This run uses the ASAP7 PDK with modified .lib files. The gates' delay, capacitance and power values were changed, so the results differ from those of the original ASAP7. The other PDK files (.lef, .gds, wire RC) are unchanged.

$ cat src/rtl/atri_i2c_cmd_loader_pkg.sv
`default_nettype none
// ============================================================================
// Module   : atri_i2c_cmd_loader_pkg
// Brief    : Shared encodings for the I2C command loader: FSM states,
//            status codes and command frame header offsets.
// Revision : 1.0 - initial release
// ============================================================================
package atri_i2c_cmd_loader_pkg;

    localparam int c_state_w = 4;

    localparam logic [c_state_w-1:0] c_s_h0      = 4'd0;
    localparam logic [c_state_w-1:0] c_s_h1      = 4'd1;
    localparam logic [c_state_w-1:0] c_s_h2      = 4'd2;
    localparam logic [c_state_w-1:0] c_s_write   = 4'd3;
    localparam logic [c_state_w-1:0] c_s_jump    = 4'd4;
    localparam logic [c_state_w-1:0] c_s_wait    = 4'd5;
    localparam logic [c_state_w-1:0] c_s_drain   = 4'd6;
    localparam logic [c_state_w-1:0] c_s_status  = 4'd7;
    localparam logic [c_state_w-1:0] c_s_rd_addr = 4'd8;
    localparam logic [c_state_w-1:0] c_s_rd_wait = 4'd9;
    localparam logic [c_state_w-1:0] c_s_rd_out  = 4'd10;

    localparam logic [7:0] ST_OK      = 8'h00;
    localparam logic [7:0] ST_TIMEOUT = 8'h01;
    localparam logic [7:0] ST_LENERR  = 8'h02;

    // Byte positions of the frame header; payload follows at c_hdr_len.
    localparam int c_hdr_target = 0;
    localparam int c_hdr_wr_len = 1;
    localparam int c_hdr_rd_len = 2;
    localparam int c_hdr_len    = 3;

endpackage
`default_nettype wire

$ cat src/rtl/atri_i2c_cmd_loader.sv
`default_nettype none
// ============================================================================
// Module   : atri_i2c_cmd_loader
// Brief    : Host command front end for the PicoBlaze I2C controller. Loads
//            the payload into the RAM window, patches the jump slot, waits for
//            completion and streams back status plus result bytes.
// Revision : 1.0 - initial release
// ============================================================================
module atri_i2c_cmd_loader
    import atri_i2c_cmd_loader_pkg::*;
#(
    parameter logic [7:0] CMD_BASE = 8'h00,
    parameter logic [7:0] RSP_BASE = 8'h80,
    parameter int         MAX_LEN  = 64,
    parameter int         TIMEOUT  = 1000000,
    parameter int         TO_W     = 20
) (
    input  logic       clk,
    input  logic       rst,
    input  logic [7:0] cmd_data,
    input  logic       cmd_valid,
    output logic       cmd_ready,
    output logic [7:0] rsp_data,
    output logic       rsp_valid,
    input  logic       rsp_ready,
    output logic [7:0] ram_address,
    output logic [7:0] ram_data_in,
    output logic       ram_wr_stb,
    output logic       jump_wr_stb,
    input  logic [7:0] ram_data_out,
    input  logic       pb_done,
    output logic       busy
);

    localparam logic [7:0]      c_max_len = 8'(MAX_LEN);
    localparam logic [TO_W-1:0] c_to_last = TO_W'(TIMEOUT - 1);

    logic [c_state_w-1:0] r_state, w_state_nxt;
    logic [7:0]           r_target, w_target_nxt;
    logic [7:0]           r_wr_len, w_wr_len_nxt;
    logic [7:0]           r_rd_len, w_rd_len_nxt;
    logic [6:0]           r_idx, w_idx_nxt;
    logic [7:0]           r_err, w_err_nxt;
    logic [TO_W-1:0]      r_cnt, w_cnt_nxt;

    logic       r_cmd_ready, w_cmd_ready_nxt;
    logic [7:0] r_rsp_data, w_rsp_data_nxt;
    logic       r_rsp_valid, w_rsp_valid_nxt;
    logic [7:0] r_ram_address, w_ram_address_nxt;
    logic [7:0] r_ram_data_in, w_ram_data_in_nxt;
    logic       r_ram_wr_stb, w_ram_wr_stb_nxt;
    logic       r_jump_wr_stb, w_jump_wr_stb_nxt;
    logic       r_busy, w_busy_nxt;

    logic w_cmd_acc;
    logic w_rsp_acc;

    assign w_cmd_acc = cmd_valid & r_cmd_ready;
    assign w_rsp_acc = r_rsp_valid & rsp_ready;

    always_ff @(posedge clk or posedge rst) begin
        if (rst) begin
            r_state       <= c_s_h0;
            r_target      <= '0;
            r_wr_len      <= '0;
            r_rd_len      <= '0;
            r_idx         <= '0;
            r_err         <= '0;
            r_cnt         <= '0;
            r_cmd_ready   <= 1'b1;
            r_rsp_data    <= '0;
            r_rsp_valid   <= 1'b0;
            r_ram_address <= '0;
            r_ram_data_in <= '0;
            r_ram_wr_stb  <= 1'b0;
            r_jump_wr_stb <= 1'b0;
            r_busy        <= 1'b0;
        end else begin
            r_state       <= w_state_nxt;
            r_target      <= w_target_nxt;
            r_wr_len      <= w_wr_len_nxt;
            r_rd_len      <= w_rd_len_nxt;
            r_idx         <= w_idx_nxt;
            r_err         <= w_err_nxt;
            r_cnt         <= w_cnt_nxt;
            r_cmd_ready   <= w_cmd_ready_nxt;
            r_rsp_data    <= w_rsp_data_nxt;
            r_rsp_valid   <= w_rsp_valid_nxt;
            r_ram_address <= w_ram_address_nxt;
            r_ram_data_in <= w_ram_data_in_nxt;
            r_ram_wr_stb  <= w_ram_wr_stb_nxt;
            r_jump_wr_stb <= w_jump_wr_stb_nxt;
            r_busy        <= w_busy_nxt;
        end
    end

    always_comb begin
        w_state_nxt       = r_state;
        w_target_nxt      = r_target;
        w_wr_len_nxt      = r_wr_len;
        w_rd_len_nxt      = r_rd_len;
        w_idx_nxt         = r_idx;
        w_err_nxt         = r_err;
        w_cnt_nxt         = '0;
        w_rsp_data_nxt    = r_rsp_data;
        w_ram_address_nxt = r_ram_address;
        w_ram_data_in_nxt = r_ram_data_in;
        w_ram_wr_stb_nxt  = 1'b0;

        case (r_state)
            c_s_h0: begin
                if (w_cmd_acc) begin
                    w_target_nxt = cmd_data;
                    w_state_nxt  = c_s_h1;
                end
            end
            c_s_h1: begin
                if (w_cmd_acc) begin
                    w_wr_len_nxt = cmd_data;
                    w_state_nxt  = c_s_h2;
                end
            end
            c_s_h2: begin
                if (w_cmd_acc) begin
                    w_rd_len_nxt = cmd_data;
                    w_idx_nxt    = '0;
                    if ((r_wr_len > c_max_len) || (cmd_data > c_max_len)) begin
                        w_err_nxt   = ST_LENERR;
                        w_state_nxt = (r_wr_len == 8'd0) ? c_s_status : c_s_drain;
                    end else begin
                        w_state_nxt = (r_wr_len == 8'd0) ? c_s_jump : c_s_write;
                    end
                end
            end
            c_s_write: begin
                // The strobe cycle doubles as the byte-count decision point.
                if (r_ram_wr_stb) begin
                    if ({1'b0, r_idx} == r_wr_len - 8'd1) begin
                        w_state_nxt = c_s_jump;
                    end else begin
                        w_idx_nxt = r_idx + 7'd1;
                    end
                end else if (w_cmd_acc) begin
                    w_ram_address_nxt = CMD_BASE + {1'b0, r_idx};
                    w_ram_data_in_nxt = cmd_data;
                    w_ram_wr_stb_nxt  = 1'b1;
                end
            end
            c_s_jump: begin
                w_cnt_nxt   = r_cnt + 1'b1;
                w_state_nxt = c_s_wait;
            end
            c_s_wait: begin
                // Counter runs from the jump cycle, so expiry lands the
                // status byte TIMEOUT cycles after the jump strobe.
                if (pb_done) begin
                    w_err_nxt   = ST_OK;
                    w_state_nxt = c_s_status;
                end else if (r_cnt >= c_to_last) begin
                    w_err_nxt   = ST_TIMEOUT;
                    w_state_nxt = c_s_status;
                end else begin
                    w_cnt_nxt = r_cnt + 1'b1;
                end
            end
            c_s_drain: begin
                // wr_len can exceed the 7-bit index here, so count it down.
                if (w_cmd_acc) begin
                    if (r_wr_len == 8'd1) begin
                        w_state_nxt = c_s_status;
                    end else begin
                        w_wr_len_nxt = r_wr_len - 8'd1;
                    end
                end
            end
            c_s_status: begin
                if (w_rsp_acc) begin
                    if ((r_err == ST_OK) && (r_rd_len != 8'd0)) begin
                        w_idx_nxt   = '0;
                        w_state_nxt = c_s_rd_addr;
                    end else begin
                        w_state_nxt = c_s_h0;
                    end
                end
            end
            c_s_rd_addr: begin
                w_state_nxt = c_s_rd_wait;
            end
            c_s_rd_wait: begin
                w_rsp_data_nxt = ram_data_out;
                w_state_nxt    = c_s_rd_out;
            end
            c_s_rd_out: begin
                if (w_rsp_acc) begin
                    if ({1'b0, r_idx} == r_rd_len - 8'd1) begin
                        w_state_nxt = c_s_h0;
                    end else begin
                        w_idx_nxt   = r_idx + 7'd1;
                        w_state_nxt = c_s_rd_addr;
                    end
                end
            end
            default: begin
                w_state_nxt = c_s_h0;
            end
        endcase

        // Registered outputs follow the state being entered.
        if (w_state_nxt == c_s_status) begin
            w_rsp_data_nxt = w_err_nxt;
        end
        if (w_state_nxt == c_s_rd_addr) begin
            w_ram_address_nxt = RSP_BASE + {1'b0, w_idx_nxt};
        end
        if (w_state_nxt == c_s_jump) begin
            w_ram_data_in_nxt = w_target_nxt;
        end

        w_cmd_ready_nxt   = (w_state_nxt == c_s_h0) || (w_state_nxt == c_s_h1) ||
                            (w_state_nxt == c_s_h2) || (w_state_nxt == c_s_drain) ||
                            ((w_state_nxt == c_s_write) && !w_ram_wr_stb_nxt);
        w_rsp_valid_nxt   = (w_state_nxt == c_s_status) || (w_state_nxt == c_s_rd_out);
        w_jump_wr_stb_nxt = (w_state_nxt == c_s_jump);
        w_busy_nxt        = (w_state_nxt != c_s_h0);
    end

    assign cmd_ready   = r_cmd_ready;
    assign rsp_data    = r_rsp_data;
    assign rsp_valid   = r_rsp_valid;
    assign ram_address = r_ram_address;
    assign ram_data_in = r_ram_data_in;
    assign ram_wr_stb  = r_ram_wr_stb;
    assign jump_wr_stb = r_jump_wr_stb;
    assign busy        = r_busy;

endmodule
`default_nettype wire
$ cat config.mk
export PLATFORM = asap7
export DESIGN_NAME = atri_i2c_cmd_loader
export DESIGN_NICKNAME = d
export VERILOG_FILES = /design/src/rtl/atri_i2c_cmd_loader_pkg.sv /design/src/rtl/atri_i2c_cmd_loader.sv
export SDC_FILE = /design/constraint.sdc
export NUM_CORES = 1
export LEC_CHECK = 0
export ABC_AREA = 1
export ABC_CLOCK_PERIOD_IN_PS = 220
export BC_NLDM_LIB_FILES = /design/modified/asap7sc7p5t_AO_RVT_FF_nldm_211120.lib /design/modified/asap7sc7p5t_INVBUF_RVT_FF_nldm_220122.lib /design/modified/asap7sc7p5t_OA_RVT_FF_nldm_211120.lib /design/modified/asap7sc7p5t_SIMPLE_RVT_FF_nldm_211120.lib /design/modified/asap7sc7p5t_SEQ_RVT_FF_nldm_220123.lib
export BUFFER_PORTS_ARGS = -buffer_cell BUFx2_ASAP7_75t_R
export CORE_MARGIN = 3
export CORE_UTILIZATION = 56
export CORNER = BC
export DETAILED_ROUTE_END_ITERATION = 16
export MAX_ROUTING_LAYER = M5
export PLACE_DENSITY = 0.86
export SLEW_MARGIN = 0
export SYNTH_ARGS = -nofsm -noshare
export SYNTH_HDL_FRONTEND = slang
export SYNTH_SLANG_ARGS = --single-unit
$ cat constraint.sdc
# times in ps, capacitances in fF
create_clock -name clk -period 220 [get_ports clk]
set_input_delay 44 -clock clk [delete_from_list [all_inputs] [get_ports clk]]
set_output_delay 44 -clock clk [all_outputs]
set_load 5 [all_outputs]
$ cat asap7_excerpts/config.mk
# Some lines of asap7/config.mk
# The design's config.mk overrides what is set with ?=.
export DONT_USE_CELLS          = *x1p*_ASAP7* *xp*_ASAP7*
export DONT_USE_CELLS          += SDF* ICG*
export IO_PLACER_H             ?= M4
export IO_PLACER_V             ?= M5
export MIN_ROUTING_LAYER       ?= M2
export MIN_CLK_ROUTING_LAYER   ?= M4
export MAX_ROUTING_LAYER       ?= M7
$ cat asap7_excerpts/tech.lef
# Some lines of asap7/lef/asap7_tech_1x_201209.lef
LAYER M1
  TYPE ROUTING ;
  DIRECTION VERTICAL ;
  PITCH 0.036 ;
  WIDTH 0.018 ;
END M1
LAYER M2
  TYPE ROUTING ;
  DIRECTION HORIZONTAL ;
  WIDTH 0.018 ;
  PITCH 0.045 0.036 ;
END M2
LAYER M3
  TYPE ROUTING ;
  DIRECTION VERTICAL ;
  PITCH 0.036 ;
  WIDTH 0.018 ;
END M3
LAYER M4
  TYPE ROUTING ;
  DIRECTION HORIZONTAL ;
  PITCH 0.048 ;
  WIDTH 0.024 ;
END M4
LAYER M5
  TYPE ROUTING ;
  DIRECTION VERTICAL ;
  PITCH 0.048 ;
  WIDTH 0.024 ;
END M5
LAYER M6
  TYPE ROUTING ;
  DIRECTION HORIZONTAL ;
  PITCH 0.064 ;
  WIDTH 0.032 ;
END M6
LAYER M7
  TYPE ROUTING ;
  DIRECTION VERTICAL ;
  PITCH 0.064 ;
  WIDTH 0.032 ;
  TYPE ROUTING ;
  DIRECTION VERTICAL ;
END M7
# Some lines of asap7/lef/asap7sc7p5t_28_R_1x_220121a.lef
SITE asap7sc7p5t
  CLASS CORE ;
  SIZE 0.054 BY 0.270 ;
END asap7sc7p5t
$ cat asap7_excerpts/setRC.tcl
# Some lines of asap7/setRC.tcl
# kohm/um and fF/um, for estimates until the routed wires are extracted.
set_layer_rc -layer M2 -resistance 4.62311E-02 -capacitance 1.84542E-01
set_layer_rc -layer M3 -resistance 3.63251E-02 -capacitance 1.53955E-01
set_layer_rc -layer M4 -resistance 2.03083E-02 -capacitance 1.89434E-01
set_layer_rc -layer M5 -resistance 1.93005E-02 -capacitance 1.71593E-01
set_layer_rc -layer M6 -resistance 1.18619E-02 -capacitance 1.76146E-01
set_layer_rc -layer M7 -resistance 1.25311E-02 -capacitance 1.47030E-01
set_wire_rc -signal -resistance 3.23151E-02 -capacitance 1.73323E-01
set_wire_rc -clock -resistance 5.13971E-02 -capacitance 1.44549E-01
$ cat asap7_excerpts/modified/cells.lib
/* Modified .lib (not the original ASAP7 values) */
/* An excerpt, not the whole library; the values are the modified ones that the flow read. Cells:
   for some kinds of gate, the type with the most instances after synthesis of run 1. Some cells of
   the worst setup path after layout of run 1 are included. Delay tables are given for some arcs of
   that path, cut to the rows and columns near its slews and loads. Further tables are examples,
   with their first few index points only. All files have the units and conditions of the first.
   Everything else is left out. */
/* /design/modified/asap7sc7p5t_AO_RVT_FF_nldm_211120.lib (modified) */
library (asap7sc7p5t_AO_RVT_FF_nldm_211120) {
  delay_model : table_lookup;
  capacitive_load_unit (1,ff);
  leakage_power_unit : "1pW";
  time_unit : "1ps";
  voltage_unit : "1V";
  input_threshold_pct_fall : 50;
  input_threshold_pct_rise : 50;
  nom_voltage : 0.77;
  output_threshold_pct_fall : 50;
  output_threshold_pct_rise : 50;
  slew_lower_threshold_pct_fall : 10;
  slew_lower_threshold_pct_rise : 10;
  slew_upper_threshold_pct_fall : 90;
  slew_upper_threshold_pct_rise : 90;
  lu_table_template (delay_template_7x7_x1) {
    variable_1 : input_net_transition;
    variable_2 : total_output_net_capacitance;
  }
  cell (AOI21x1_ASAP7_75t_R) {
    area : 0.11664;
    leakage_power () {
      value : 86.4481;
    }
    pin (Y) {
      direction : output;
      function : "(!A1 * !B) + (!A2 * !B)";
      timing () {
        related_pin : "A1";
        timing_sense : negative_unate;
        timing_type : combinational;
        cell_rise (delay_template_7x7_x1) {
          index_1 ("5, 10, 20");
          index_2 ("0.36, 0.72");
          values ( \
            "5.49069, 6.44402", \
            "6.35568, 7.41549", \
            "7.53913, 8.75946" \
          );
        }
      }
    }
    pin (A1) {
      direction : input;
      capacitance : 1.35137;
      rise_capacitance : 1.33338;
      fall_capacitance : 1.35137;
    }
    pin (A2) {
      direction : input;
      capacitance : 1.18785;
      rise_capacitance : 1.18684;
      fall_capacitance : 1.18785;
    }
    pin (B) {
      direction : input;
      capacitance : 1.35337;
      rise_capacitance : 1.35337;
      fall_capacitance : 1.35065;
    }
  }
}
/* /design/modified/asap7sc7p5t_INVBUF_RVT_FF_nldm_220122.lib (modified) */
library (asap7sc7p5t_INVBUF_RVT_FF_nldm_211120) {
  lu_table_template (delay_template_7x7_x1) {
    variable_1 : input_net_transition;
    variable_2 : total_output_net_capacitance;
  }
  power_lut_template (power_template_7x7_x1) {
    variable_1 : input_transition_time;
    variable_2 : total_output_net_capacitance;
  }
  cell (BUFx2_ASAP7_75t_R) {
    area : 0.0729;
    leakage_power () {
      value : 135.687;
    }
    pin (Y) {
      direction : output;
      function : "A";
      timing () {
        related_pin : "A";
        timing_sense : positive_unate;
        timing_type : combinational;
        cell_rise (delay_template_7x7_x1) {
          index_1 ("5, 10");
          index_2 ("1.44, 2.88, 5.76");
          values ( \
            "13.3463, 15.7516, 20.0168", \
            "14.95, 17.3492, 21.6169" \
          );
        }
      }
    }
    pin (A) {
      direction : input;
      capacitance : 0.744384;
      rise_capacitance : 0.744384;
      fall_capacitance : 0.743951;
    }
  }
  cell (INVx1_ASAP7_75t_R) {
    area : 0.04374;
    leakage_power () {
      value : 61.3185;
    }
    pin (Y) {
      direction : output;
      function : "!A";
      internal_power () {
        related_pin : "A";
        rise_power (power_template_7x7_x1) {
          index_1 ("5, 10");
          index_2 ("0.72, 1.44");
          values ( \
            "0.176409, 0.181685", \
            "0.169851, 0.173027" \
          );
        }
      }
    }
    pin (A) {
      direction : input;
      capacitance : 0.998225;
      rise_capacitance : 0.99817;
      fall_capacitance : 0.998225;
    }
  }
  cell (INVx2_ASAP7_75t_R) {
    area : 0.05832;
    pin (Y) {
      direction : output;
      function : "!A";
      timing () {
        related_pin : "A";
        timing_sense : negative_unate;
        timing_type : combinational;
        cell_rise (delay_template_7x7_x1) {
          index_1 ("5, 10");
          index_2 ("1.44, 2.88");
          values ( \
            "2.78796, 3.89602", \
            "3.57815, 4.86168" \
          );
        }
      }
    }
    pin (A) {
      direction : input;
      capacitance : 1.92786;
      rise_capacitance : 1.92646;
      fall_capacitance : 1.92786;
    }
  }
}
/* /design/modified/asap7sc7p5t_OA_RVT_FF_nldm_211120.lib (modified) */
library (asap7sc7p5t_OA_RVT_FF_nldm_211120) {
  lu_table_template (delay_template_7x7_x1) {
    variable_1 : input_net_transition;
    variable_2 : total_output_net_capacitance;
  }
  cell (OA21x2_ASAP7_75t_R) {
    area : 0.10206;
    leakage_power () {
      value : 206.004;
    }
    pin (Y) {
      direction : output;
      function : "(A1 * B) + (A2 * B)";
      timing () {
        related_pin : "A1";
        timing_sense : positive_unate;
        timing_type : combinational;
        cell_rise (delay_template_7x7_x1) {
          index_1 ("5, 10, 20");
          index_2 ("1.44, 2.88, 5.76");
          values ( \
            "14.3599, 16.6833, 20.6631", \
            "15.7017, 18.0256, 22.0023", \
            "18.2743, 20.5743, 24.5429" \
          );
        }
      }
    }
    pin (A1) {
      direction : input;
      capacitance : 0.810048;
      rise_capacitance : 0.799257;
      fall_capacitance : 0.810048;
    }
    pin (A2) {
      direction : input;
      capacitance : 0.849522;
      rise_capacitance : 0.849522;
      fall_capacitance : 0.849432;
    }
    pin (B) {
      direction : input;
      capacitance : 0.833581;
      rise_capacitance : 0.833581;
      fall_capacitance : 0.82432;
    }
  }
}
/* /design/modified/asap7sc7p5t_SIMPLE_RVT_FF_nldm_211120.lib (modified) */
library (asap7sc7p5t_SIMPLE_RVT_FF_nldm_250407) {
  lu_table_template (delay_template_7x7) {
    variable_1 : input_net_transition;
    variable_2 : total_output_net_capacitance;
  }
  power_lut_template (power_template_7x7) {
    variable_1 : input_transition_time;
    variable_2 : total_output_net_capacitance;
  }
  cell (AND2x2_ASAP7_75t_R) {
    area : 0.08748;
    cell_leakage_power : 84.0783;
    leakage_power () {
      value : 84.0783;
    }
    pin (Y) {
      direction : output;
      function : "(A * B)";
    }
    pin (A) {
      direction : input;
      capacitance : 0.842635;
      rise_capacitance : 0.842635;
      fall_capacitance : 0.825812;
    }
    pin (B) {
      direction : input;
      capacitance : 0.859746;
      rise_capacitance : 0.858447;
      fall_capacitance : 0.859746;
    }
  }
  cell (AND2x4_ASAP7_75t_R) {
    area : 0.1458;
    pin (Y) {
      direction : output;
      function : "(A * B)";
      timing () {
        related_pin : "B";
        timing_sense : positive_unate;
        timing_type : combinational;
        cell_fall (delay_template_7x7) {
          index_1 ("5, 10, 20");
          index_2 ("2.88, 5.76, 11.52");
          values ( \
            "8.31401, 9.69097, 12.0457", \
            "9.33664, 10.7113, 13.0699", \
            "11.2749, 12.6494, 15.0187" \
          );
        }
      }
    }
    pin (A) {
      direction : input;
      capacitance : 1.68115;
      rise_capacitance : 1.68115;
      fall_capacitance : 1.64746;
    }
    pin (B) {
      direction : input;
      capacitance : 1.62008;
      rise_capacitance : 1.6172;
      fall_capacitance : 1.62008;
    }
  }
  cell (AND4x1_ASAP7_75t_R) {
    area : 0.10206;
    pin (Y) {
      direction : output;
      function : "(A * B * C * D)";
      timing () {
        related_pin : "A";
        timing_sense : positive_unate;
        timing_type : combinational;
        cell_rise (delay_template_7x7) {
          index_1 ("10, 20");
          index_2 ("2.88, 5.76");
          values ( \
            "17.3025, 22.5109", \
            "18.8918, 24.1054" \
          );
        }
      }
    }
    pin (A) {
      direction : input;
      capacitance : 0.979809;
      rise_capacitance : 0.978018;
      fall_capacitance : 0.979809;
    }
    pin (B) {
      direction : input;
      capacitance : 0.91465;
      rise_capacitance : 0.91465;
      fall_capacitance : 0.898941;
    }
    pin (C) {
      direction : input;
      capacitance : 0.912045;
      rise_capacitance : 0.912045;
      fall_capacitance : 0.894942;
    }
    pin (D) {
      direction : input;
      capacitance : 0.938783;
      rise_capacitance : 0.938783;
      fall_capacitance : 0.920594;
    }
  }
  cell (NOR2x1_ASAP7_75t_R) {
    area : 0.08748;
    cell_leakage_power : 43.1205;
    leakage_power () {
      value : 43.1205;
    }
    pin (Y) {
      direction : output;
      function : "(!A * !B)";
      timing () {
        related_pin : "B";
        timing_sense : negative_unate;
        timing_type : combinational;
        cell_rise (delay_template_7x7) {
          index_1 ("5, 10");
          index_2 ("1.44, 2.88, 5.76");
          values ( \
            "4.60252, 6.79766, 11.1062", \
            "5.46946, 7.68251, 12.0072" \
          );
        }
      }
      internal_power () {
        related_pin : "B";
        rise_power (power_template_7x7) {
          index_1 ("5, 10, 20");
          index_2 ("0.72, 1.44, 2.88");
          values ( \
            "0.734299, 0.751269, 0.764917", \
            "0.715432, 0.729505, 0.748051", \
            "0.712098, 0.719238, 0.731066" \
          );
        }
      }
    }
    pin (A) {
      direction : input;
      capacitance : 1.25286;
      rise_capacitance : 1.21066;
      fall_capacitance : 1.25286;
    }
    pin (B) {
      direction : input;
      capacitance : 1.26982;
      rise_capacitance : 1.26982;
      fall_capacitance : 1.26756;
    }
  }
  cell (TIEHIx1_ASAP7_75t_R) {
    area : 0.04374;
    cell_leakage_power : 1.44429;
    leakage_power () {
      value : 1.44429;
    }
    pin (H) {
      direction : output;
      function : "1";
    }
  }
  cell (XOR2x2_ASAP7_75t_R) {
    area : 0.16038;
    cell_leakage_power : 206.613;
    leakage_power () {
      value : 206.613;
    }
    pin (Y) {
      direction : output;
      function : "(A * !B) + (!A * B)";
      timing () {
        related_pin : "A";
        timing_sense : non_unate;
        timing_type : combinational;
        cell_rise (delay_template_7x7) {
          index_1 ("5, 10");
          index_2 ("1.44, 2.88, 5.76");
          values ( \
            "23.0015, 25.5757, 29.9579", \
            "24.4626, 27.0409, 31.4222" \
          );
        }
      }
    }
    pin (A) {
      direction : input;
      capacitance : 1.12528;
      rise_capacitance : 1.03815;
      fall_capacitance : 1.12528;
    }
    pin (B) {
      direction : input;
      capacitance : 1.22237;
      rise_capacitance : 1.22237;
      fall_capacitance : 1.21498;
    }
  }
}
/* /design/modified/asap7sc7p5t_SEQ_RVT_FF_nldm_220123.lib (modified) */
library (asap7sc7p5t_SEQ_RVT_FF_nldm_220123) {
  lu_table_template (delay_template_7x7) {
    variable_1 : input_net_transition;
    variable_2 : total_output_net_capacitance;
  }
  power_lut_template (passive_power_template_7x1) {
    variable_1 : input_transition_time;
  }
  cell (DFFASRHQNx1_ASAP7_75t_R) {
    area : 0.37908;
    leakage_power () {
      value : 306.98;
    }
    pin (QN) {
      direction : output;
      function : "IQN";
      timing () {
        related_pin : "CLK";
        timing_sense : non_unate;
        timing_type : rising_edge;
        cell_fall (delay_template_7x7) {
          index_1 ("20, 40");
          index_2 ("5.76, 11.52, 23.04");
          values ( \
            "34.0088, 42.707, 58.221", \
            "36.3302, 45.0337, 60.5668" \
          );
        }
      }
    }
    pin (CLK) {
      direction : input;
      capacitance : 0.699381;
      rise_capacitance : 0.699381;
      fall_capacitance : 0.699112;
      internal_power () {
        when : "(!D * !RESETN * !SETN * !QN)";
        rise_power (passive_power_template_7x1) {
          index_1 ("5, 10, 20");
          values ( \
            "0.4683, 0.461524, 0.454961" \
          );
        }
      }
    }
    pin (D) {
      direction : input;
      capacitance : 0.866566;
      rise_capacitance : 0.866566;
      fall_capacitance : 0.86251;
    }
    pin (RESETN) {
      direction : input;
      capacitance : 1.11604;
      rise_capacitance : 1.11604;
      fall_capacitance : 1.11242;
    }
    pin (SETN) {
      direction : input;
      capacitance : 1.6186;
      rise_capacitance : 1.61533;
      fall_capacitance : 1.6186;
    }
    ff (IQN,IQNN) {
      clear : "!SETN";
      clocked_on : "CLK";
      next_state : "!D";
      preset : "!RESETN";
    }
  }
}
Results with the modified .lib:
Use of the excerpt's cells after synthesis of run 1.
Instances and area: NOR2x1 (number 189, area of all instances 16.534 sq um); INVx1 (number 148, area of all instances 6.474 sq um); DFFASRHQNx1 (number 92, area of all instances 34.875 sq um); AND2x2 (number 59, area of all instances 5.161 sq um); AOI21x1 (number 36, area of all instances 4.199 sq um); OA21x2 (number 22, area of all instances 2.245 sq um); INVx2 (number 13, area of all instances 0.758 sq um); BUFx2 (number 10, area of all instances 0.729 sq um); XOR2x2 (number 8, area of all instances 1.283 sq um); AND4x1 (number 8, area of all instances 0.816 sq um); AND2x4 (number 5, area of all instances 0.729 sq um); TIEHIx1 (number 1, area of all instances 0.044 sq um); other types (19) (number 179, area of all instances 22.205 sq um); total (number 770, area of all instances 96.053 sq um).

Cell delays on the worst setup path of the routed design of run 1. With extracted wires. A load is pins plus wire; the timer also models wire resistance, so a delay can differ from the table's value at that load.

Path kind: register -> register. Clock arrival at the launching flip-flop: 54.1 ps.

Arcs: DFFASRHQNx1 (arc CLK -> QN, edges rise -> fall, wire delay to the input 0.0 ps, input slew 25.1 ps, fanout 7, load capacitance 9.23 fF, cell delay 39.5 ps, output arrival 93.5 ps); AND2x6 (arc A -> Y, edges fall -> fall, wire delay to the input 1.0 ps, input slew 33.9 ps, fanout 8, load capacitance 12.38 fF, cell delay 18.5 ps, output arrival 112.9 ps); AND2x4 (arc B -> Y, edges fall -> fall, wire delay to the input 1.5 ps, input slew 11.2 ps, fanout 5, load capacitance 7.40 fF, cell delay 11.4 ps, output arrival 125.8 ps); AND2x4 (arc A -> Y, edges fall -> fall, wire delay to the input 0.5 ps, input slew 8.4 ps, fanout 3, load capacitance 5.41 fF, cell delay 10.5 ps, output arrival 136.8 ps); NOR2x1 (arc B -> Y, edges fall -> rise, wire delay to the input 0.3 ps, input slew 6.8 ps, fanout 1, load capacitance 2.66 fF, cell delay 6.7 ps, output arrival 143.8 ps); NOR2x2 (arc B -> Y, edges rise -> fall, wire delay to the input 0.2 ps, input slew 11.7 ps, fanout 3, load capacitance 5.05 fF, cell delay 7.0 ps, output arrival 151.1 ps); NOR3x1 (arc A -> Y, edges fall -> rise, wire delay to the input 0.3 ps, input slew 10.5 ps, fanout 1, load capacitance 1.12 fF, cell delay 5.3 ps, output arrival 156.6 ps); AND3x1 (arc A -> Y, edges rise -> rise, wire delay to the input 0.1 ps, input slew 8.0 ps, fanout 2, load capacitance 2.55 fF, cell delay 14.0 ps, output arrival 170.7 ps); AND4x1 (arc A -> Y, edges rise -> rise, wire delay to the input 0.3 ps, input slew 12.4 ps, fanout 1, load capacitance 2.97 fF, cell delay 17.7 ps, output arrival 188.7 ps); NOR2x2 (arc B -> Y, edges rise -> fall, wire delay to the input 0.4 ps, input slew 14.9 ps, fanout 5, load capacitance 10.85 fF, cell delay 11.3 ps, output arrival 200.3 ps); NOR3x2 (arc A -> Y, edges fall -> rise, wire delay to the input 0.6 ps, input slew 19.4 ps, fanout 17, load capacitance 28.71 fF, cell delay 22.8 ps, output arrival 223.7 ps); NOR2x1 (arc B -> Y, edges rise -> fall, wire delay to the input 9.4 ps, input slew 64.1 ps, fanout 1, load capacitance 1.32 fF, cell delay 9.4 ps, output arrival 242.6 ps); NOR2x1 (arc A -> Y, edges fall -> rise, wire delay to the input 0.1 ps, input slew 11.3 ps, fanout 1, load capacitance 1.34 fF, cell delay 5.8 ps, output arrival 248.5 ps); NOR2x1 (arc B -> Y, edges rise -> fall, wire delay to the input 0.1 ps, input slew 6.9 ps, fanout 1, load capacitance 2.00 fF, cell delay 5.4 ps, output arrival 254.0 ps); INVx2 (arc A -> Y, edges fall -> rise, wire delay to the input 0.2 ps, input slew 8.9 ps, fanout 1, load capacitance 0.91 fF, cell delay 2.9 ps, output arrival 257.1 ps).

Arrival time: 257.2 ps. Required time: 267.1 ps. Slack: 9.9 ps.

Results with the modified .lib:
==> metrics.txt, run 1 <==
final layout net count 935; IO Count 50; Total Routing Usage GR 7.69%; gr ovfl total 0; ANT cells 0; VDD IR max 0.0132 V; syn avg cell area 0.125 µm²; crit path DAT 257 ps; minimum clock period 210 ps; Mapped Cells 770; DRT Pass-1 Iters 3; Mapped Area 96.1 µm²; number of core rows 47; hold depth 2; # fillers 876; Die Span X 19.1 µm; pin count of the biggest net entering global routing 43; RSZ-0062 raised after global routing no; fraction of registers with async set or reset after synthesis 100%; Worst Path Required 267 ps; DRC 0; hold buffers post-CTS 0; post-CTS setup buffer count 0; antenna viol nets, final 0; total CTS buffers 9; Clock Tree Root BUFx4; first-pass GRT wire length 2830 µm; Seq/Total Area, Yosys 36.3%; Post-DP HPWL 1400 µm; Final Power 5.39 mW; Rel. slew slack 55.8%; CTS tree built; H-Tree Level Count 3; I/O Buffers 49; critical path launch point type flip-flop; Place WS 8.07 ps; post-route setup slack 9.89 ps; hold wc startpoint cmd_data[5]; setup TNS 0 ps; CTS Buffer Depth 2; Lkg Pwr 68.5 nW; DRT iter0 DRCs 123; most common cell in the synthesized netlist NOR2x1; initial core utilization 57.9%; share of the synthesized area in the top cell type 36.3%; Clk Latency, worst-skew pair 56 ps; top post-synthesis cells by count NOR2x1, INVx1, DFFASRHQNx1; r2r startpoint r_wr_len[0]; endpoints failing hold 0; Synth Warn # 1; layout cell share with drive strength beyond 1 24.0%; Routed WL 1750 µm; Yosys reg bits 92; Crit Path Category flip-flop to flip-flop; clk slew on worst S/H paths 25 ps; CTS sink cnt 92; core box area 166 µm²; Cell variety after synth 31; die height 19.1 µm; ranking of synthesized cells by area DFFASRHQNx1, NOR2x1, NOR3x1; vias post-DR 6294; Worst Path Max Fanout 17; DR vias/cell 6.22; CP Capture Type flip-flop; Core Util, Final 64.6%; Avg WL per Cell 1.73 µm; Reg2Reg Setup Slack 10 ps; status complete, no violations; Layout Skew 4.78 ps; worst hold path class input port to flip-flop; gp weighted congestion 0.628; Reg2Reg Depth 14; final period utilization 95.5%; Max Cap Violations 0; Worst Tran Pin Value 141 ps; leading area contributor after synthesis DFFASRHQNx1; hold slack 10.1 ps; vias in the first global route 5867; power per cell area 50200 mW/mm²; fin. max-slew vios 0; Post-CTS Resized 0; R2R Path End rsp_data[4]; highest clock rate 4760 MHz; die area 365 µm²; hold endpoint r_rd_len[5]; Top FF cell, synth DFFASRHQNx1; # setup viols final 0; Area growth, synth to finish 11.6%
==> kinds of logic (layout without fill, tap and decap cells) <==
family / count (synthesis) / in the layout / synth area share, %
XOR/XNOR: 11 / 11 / 1.84
buffers and inverters: 189 / 246 / 10.9
AO/OA/AOI/OAI: 87 / 87 / 9.74
other: 1 / 92 / 0.0455
flip-flops: 92 / 92 / 36.3
AND/OR/NAND/NOR: 390 / 390 / 41.2
==> cell usage in the layout, fill, tap and decap left out <==
master       count
AND5x1           1
OAI21x1          1
INVx2           15
NOR3x2           2
NOR2x1         189
BUFx6f           7
INVx4            1
XOR2x2           8
XNOR2x2          3
INVx1          147
BUFx4f           3
AOI21x1         36
AND3x1          59
NOR3x1          48
AND2x2          59
DFFASRHQNx1     92
NOR2x2          14
AOI211x1         2
BUFx4            9
AND2x6           1
BUFx3           11
AND4x1           8
AND2x4           5
AO21x1          23
BUFx2           49
AND3x2           1
TIEHIx1         92
AND3x4           1
AND4x2           2
INVx3            3
OA21x2          22
BUFx24           1
OA22x2           3
==> report_power, final <==
group          leakage [nW]  total, mW  switching (mW)  internal, mW
clock network          2.37      0.672           0.276         0.396
logic                  49.7       3.31            1.85          1.47
registers              16.4       1.40           0.242          1.16
==> how the worst max path moves through the flow <==
stage                  endpoint         from  cells past startpoint
detailed placement  rsp_data[2]  cmd_data[3]                     16
global route        rsp_data[4]  r_wr_len[0]                     14
finish              rsp_data[4]  r_wr_len[0]                     14
floorplan             cmd_ready          rst                      1
CTS                 rsp_data[2]  r_wr_len[0]                     14
global placement    rsp_data[3]  cmd_data[3]                     16
==> worst max-delay path, cell delays in order (launching register included) <==
cell and delay (ps):
DFFASRHQNx1 39, AND2x6 18, AND2x4 11, AND2x4 11, NOR2x1 7, NOR2x2 7, NOR3x1 5, AND3x1 14
AND4x1 18, NOR2x2 11, NOR3x2 23, NOR2x1 9, NOR2x1 6, NOR2x1 5, INVx2 3
==> through the flow <==
stage	instances	cell area, µm²
after floorplan	861	100
after CTS	1012	107
after global placement	997	105
final	1012	107
after detailed placement	997	105
after global routing	1012	107
==> routing by layer <==
layer	wire [µm]	vias up	track usage (%)
M1	-	2542	-
M2	615	3395	12.8
M3	861	297	11.8
M4	173	60	1.61
M5	95	0	2.54
M6	0	0	-
M7	0	-	-
==> state kept, by name, summed over array words and instances, names as in the netlist, 4 cells and up <==
signal       flops
r_wr_len         8
r_rd_len         8
r_state          4
r_err            8
rsp_data         8
ram_address      8
r_idx            7
r_target         8
r_cnt           20
ram_data_in      8
==> cell type report <==
type | count | area [µm²] | share of cell area (%)
flip-flops and latches | 92 | 34.9 | 32.5
tie cells | 92 | 4.02 | 3.75
clock buffers | 13 | 1.71 | 1.59
well taps | 94 | 2.74 | 2.56
repair buffers | 67 | 5.55 | 5.18
clock inverters | 2 | 0.146 | 0.136
multi-input cells | 488 | 50.7 | 47.3
inverters | 164 | 7.46 | 6.96
Note: power is estimated with default switching activity, not from simulation.
==> run 2: changes to the inputs <==
--- a/config.mk
+++ b/config.mk
@@ -13,7 +13,6 @@
 export CORE_UTILIZATION = 56
 export CORNER = BC
 export DETAILED_ROUTE_END_ITERATION = 16
-export MAX_ROUTING_LAYER = M5
 export PLACE_DENSITY = 0.86
 export SLEW_MARGIN = 0
 export SYNTH_ARGS = -nofsm -noshare
Results with the modified .lib:
==> metrics.txt, run 2 (same netlist as run 1, synthesis figures left out) <==
status complete, no violations; DR vias/cell 6.21; Final Power 5.39 mW; fin. max-slew vios 0; setup TNS 0 ps; placed cells 997; initial core utilization 57.9%; number of core rows 47; Lkg Pwr 68.5 nW; CTS Buffer Depth 2; core box area 166 µm²; Post-CTS Resized 0; Routed WL 1750 µm; highest clock rate 4730 MHz; CTS sink cnt 92; clk slew on worst S/H paths 27 ps; Area growth, synth to finish 11.6%; critical path launch point type flip-flop; pin count of the biggest net entering global routing 43; hold slack 9.11 ps; r2r startpoint r_wr_len[0]; Reg2Reg Depth 14; Crit Path Category flip-flop to flip-flop; DRT iter0 DRCs 156; Non-Filler Instances 1012; CP Capture Type flip-flop; die height 19.1 µm; Total Routing Usage GR 5.94%; CTS tree built; Reg2Reg Setup Slack 9 ps; commonest non-fill, non-tap cell in the layout NOR2x1; DRC 0; post-route setup slack 8.76 ps; final layout net count 935; Worst Setup SP r_wr_len[0]; VDD IR max 0.0150 V; Worst Tran Pin Value 144 ps; Layout Skew 6.49 ps; Die Span X 19.1 µm; most frequent cells in the layout NOR2x1, INVx1, DFFASRHQNx1, TIEHIx1; vias post-DR 6286; post-CTS setup buffer count 0; Max Cap Violations 0; R2R Path End rsp_data[4]; # setup viols final 0; ANT cells 0; number of flip-flops in the largest register 20; # fillers 888; RSZ-0062 raised after global routing no; antenna viol nets, final 0; Rel. slew slack 55.0%; I/O Buffers 49; vias in the first global route 5925; layout cell share with drive strength beyond 1 24.0%; die area 365 µm²; Clk Latency, worst-skew pair 58 ps; H-Tree Level Count 3; Top reg by flops r_cnt; Place WS 9.17 ps; Clock Tree Root BUFx4; IO Count 50; Post-DP HPWL 1400 µm; gp weighted congestion 0.567; endpoints failing hold 0; power per cell area 50200 mW/mm²; DRT Pass-1 Iters 2; first-pass GRT wire length 2840 µm; crit path DAT 258 ps; minimum clock period 211 ps; hold buffers post-CTS 0; Avg WL per Cell 1.73 µm; Worst Path Required 267 ps; worst hold path class input port to flip-flop; Worst Path Max Fanout 17; gr ovfl total 0; total CTS buffers 9; final period utilization 96.0%; Worst Setup EP rsp_data[4]
-- run 2: power by group --
part	switching, mW	total [mW]	leakage (nW)	internal [mW]
registers	0.241	1.40	16.4	1.16
clock network	0.276	0.672	2.37	0.396
logic	1.85	3.32	49.7	1.47
-- run 2: routing by layer --
metal	GRT usage [%]	routed length, µm	up-vias
M1	-	-	2542
M2	12.7	607	3365
M3	11.8	865	319
M4	1.74	182	60
M5	2.64	92	0
M6	0	0	0
M7	0	0	-
-- run 2: area by class of cell --
| type | instances | area (µm²) | area share, % |
|---|---|---|---|
| tap | 94 | 2.74 | 2.56 |
| clock inverter | 2 | 0.146 | 0.136 |
| sequential | 92 | 34.9 | 32.5 |
| multi-input combinational | 488 | 50.7 | 47.3 |
| timing repair buffer | 67 | 5.55 | 5.18 |
| clock buffer | 13 | 1.71 | 1.59 |
| tie | 92 | 4.02 | 3.75 |
| inverter | 164 | 7.46 | 6.96 |
-- run 2: worst min-delay path by stage --
stage	from	to	slack, ps	cells past startpoint
final	cmd_data[6]	r_rd_len[6]	9	2
after global routing	cmd_data[6]	r_rd_len[6]	5	2
after CTS	cmd_data[6]	r_rd_len[6]	7	2
after detailed placement	r_err[6]	r_err[6]	24	1
after global placement	r_err[2]	r_err[2]	24	1
after floorplan	r_err[2]	r_err[2]	23	1
-- run 2: through the flow --
step / instance area, µm² / utilization, %
global route: 107 / 64.6
CTS: 107 / 64.6
detailed placement: 105 / 63.5
finish: 107 / 64.6
global placement: 105 / 63.5
floorplan: 100 / -
-- run 2: critical path, cell delays in order (launching register included) --
cell,delay (ps)
DFFASRHQNx1,39
AND2x6,19
AND2x4,11
AND2x4,11
NOR2x1,7
NOR2x2,7
NOR3x1,5
AND3x1,14
AND4x1,17
NOR2x2,11
NOR3x2,24
NOR2x1,9
NOR2x1,6
NOR2x1,5
INVx2,3
==> run 3: changes to the inputs <==
--- a/config.mk
+++ b/config.mk
@@ -13,7 +13,7 @@
 export CORE_UTILIZATION = 56
 export CORNER = BC
 export DETAILED_ROUTE_END_ITERATION = 16
-export PLACE_DENSITY = 0.86
+export PLACE_DENSITY = 0.78
 export SLEW_MARGIN = 0
 export SYNTH_ARGS = -nofsm -noshare
 export SYNTH_HDL_FRONTEND = slang
Results with the modified .lib:
==> metrics.txt, run 3 (same netlist as run 1, synthesis figures left out) <==
post-route setup slack 7.21 ps; Cell Area, Placed 106 µm²; crit path buf inv count 1; first-pass GRT wire length 2810 µm; power per cell area 49700 mW/mm²; Place WS 9.71 ps; gr ovfl total 0; Post-DP HPWL 1370 µm; Clock Tree Root BUFx4; Lkg Pwr 68.8 nW; flip-flop and latch area 34.9 µm²; area of the multi-input gates 50.7 µm²; CP Capture Type flip-flop; pin count of the biggest net entering global routing 34; Crit Path Category flip-flop to flip-flop; R2R Path End rsp_data[4]; placed cells 1000; Layout Skew 4.87 ps; critical path launch point type flip-flop; Reg2Reg Depth 14; highest clock rate 4700 MHz; Final Power 5.34 mW; Worst Setup SP r_wr_len[0]; CTS tree built; Worst Path Max Fanout 17; number of core rows 47; initial core utilization 57.9%; VDD IR max 0.0145 V; Area growth, synth to finish 11.7%; IO Count 50; total CTS buffers 9; family with the most delay on the worst path simple AND/OR/NAND/NOR gates; I/O Buffers 49; Rel. slew slack 66.5%; Worst Path Required 266 ps; fin. max-slew vios 0; final layout net count 938; H-Tree Level Count 3; status complete, no violations; Top reg by flops r_cnt; die area 365 µm²; post-CTS setup buffer count 0; setup TNS 0 ps; DRT Pass-1 Iters 3; DR vias/cell 6.26; DRC 0; vias post-DR 6342; Worst Tran Pin Value 107 ps; gp weighted congestion 0.556; r2r startpoint r_wr_len[0]; CTS Buffer Depth 2; hold buffers post-CTS 0; Clk Latency, worst-skew pair 56 ps; Routed WL 1740 µm; Die Span X 19.1 µm; Worst Setup EP rsp_data[4]; Design Area, Final 107 µm²; hold slack 10.1 ps; CP cell instances AND2x6 > AND2x4 > AND2x4 > NOR2x1 > NOR2x2 > NOR3x1 > AND3x1 > AND4x1 > NOR2x2 > NOR3x2 > NOR2x1 > NOR2x1 > NOR2x1 > INVx2; core box area 166 µm²; Total Routing Usage GR 5.88%; Most common cell on crit path NOR2x1; # fillers 941; vias in the first global route 5683; clk slew on worst S/H paths 24 ps; crit path DAT 259 ps; endpoints failing hold 0; Reg2Reg Setup Slack 7 ps; minimum clock period 213 ps; die height 19.1 µm; layout cell share with drive strength beyond 1 24.0%; Worst path slowest cell DFFASRHQNx1; CP Depth 14; final period utilization 96.7%; DRT iter0 DRCs 95; # setup viols final 0; Core Util, Final 64.7%; antenna viol nets, final 0; commonest non-fill, non-tap cell in the layout NOR2x1; Avg WL per Cell 1.72 µm; CTS sink cnt 92; critical path's largest stage delay 40 ps; worst hold path class input port to flip-flop; Max Cap Violations 0; Non-Filler Instances 1013; number of flip-flops in the largest register 20; ANT cells 0; Post-CTS Resized 0; RSZ-0062 raised after global routing no; most frequent cells in the layout NOR2x1, INVx1, DFFASRHQNx1, TIEHIx1
run 3: layer usage:
metal  routed length (µm)  global-route usage (%)  share of wire (%)
M7                      0                       0                  0
M6                      0                       0                  0
M5                     74                    2.07                4.3
M4                    152                    1.51                8.7
M3                    818                    11.2                 47
M2                    696                    13.8                 40
run 3: power by group:
group / switching [mW] / internal [mW]
clock network: 0.261 / 0.361
registers: 0.238 / 1.16
logic: 1.84 / 1.48
run 3: how the worst min path moves through the flow:
stage,startpoint,endpoint,depth (start not counted)
4_1_cts,cmd_data[6],r_rd_len[6],2
5_1_grt,cmd_data[6],r_rd_len[6],2
3_3_place_gp,r_err[2],r_err[2],1
3_5_place_dp,r_err[2],r_err[2],1
2_1_floorplan,r_err[2],r_err[2],1
6_report,cmd_data[6],r_rd_len[6],2
run 3: area by class of cell:
| cell class | count | share of cell area (%) |
|---|---|---|
| inverters | 164 | 6.95 |
| multi-input cells | 488 | 47.2 |
| repair buffers | 70 | 5.53 |
| clock inverters | 1 | 0.0679 |
| flip-flops and latches | 92 | 32.5 |
| clock buffers | 12 | 1.44 |
| tie cells | 92 | 3.75 |
| well taps | 94 | 2.55 |
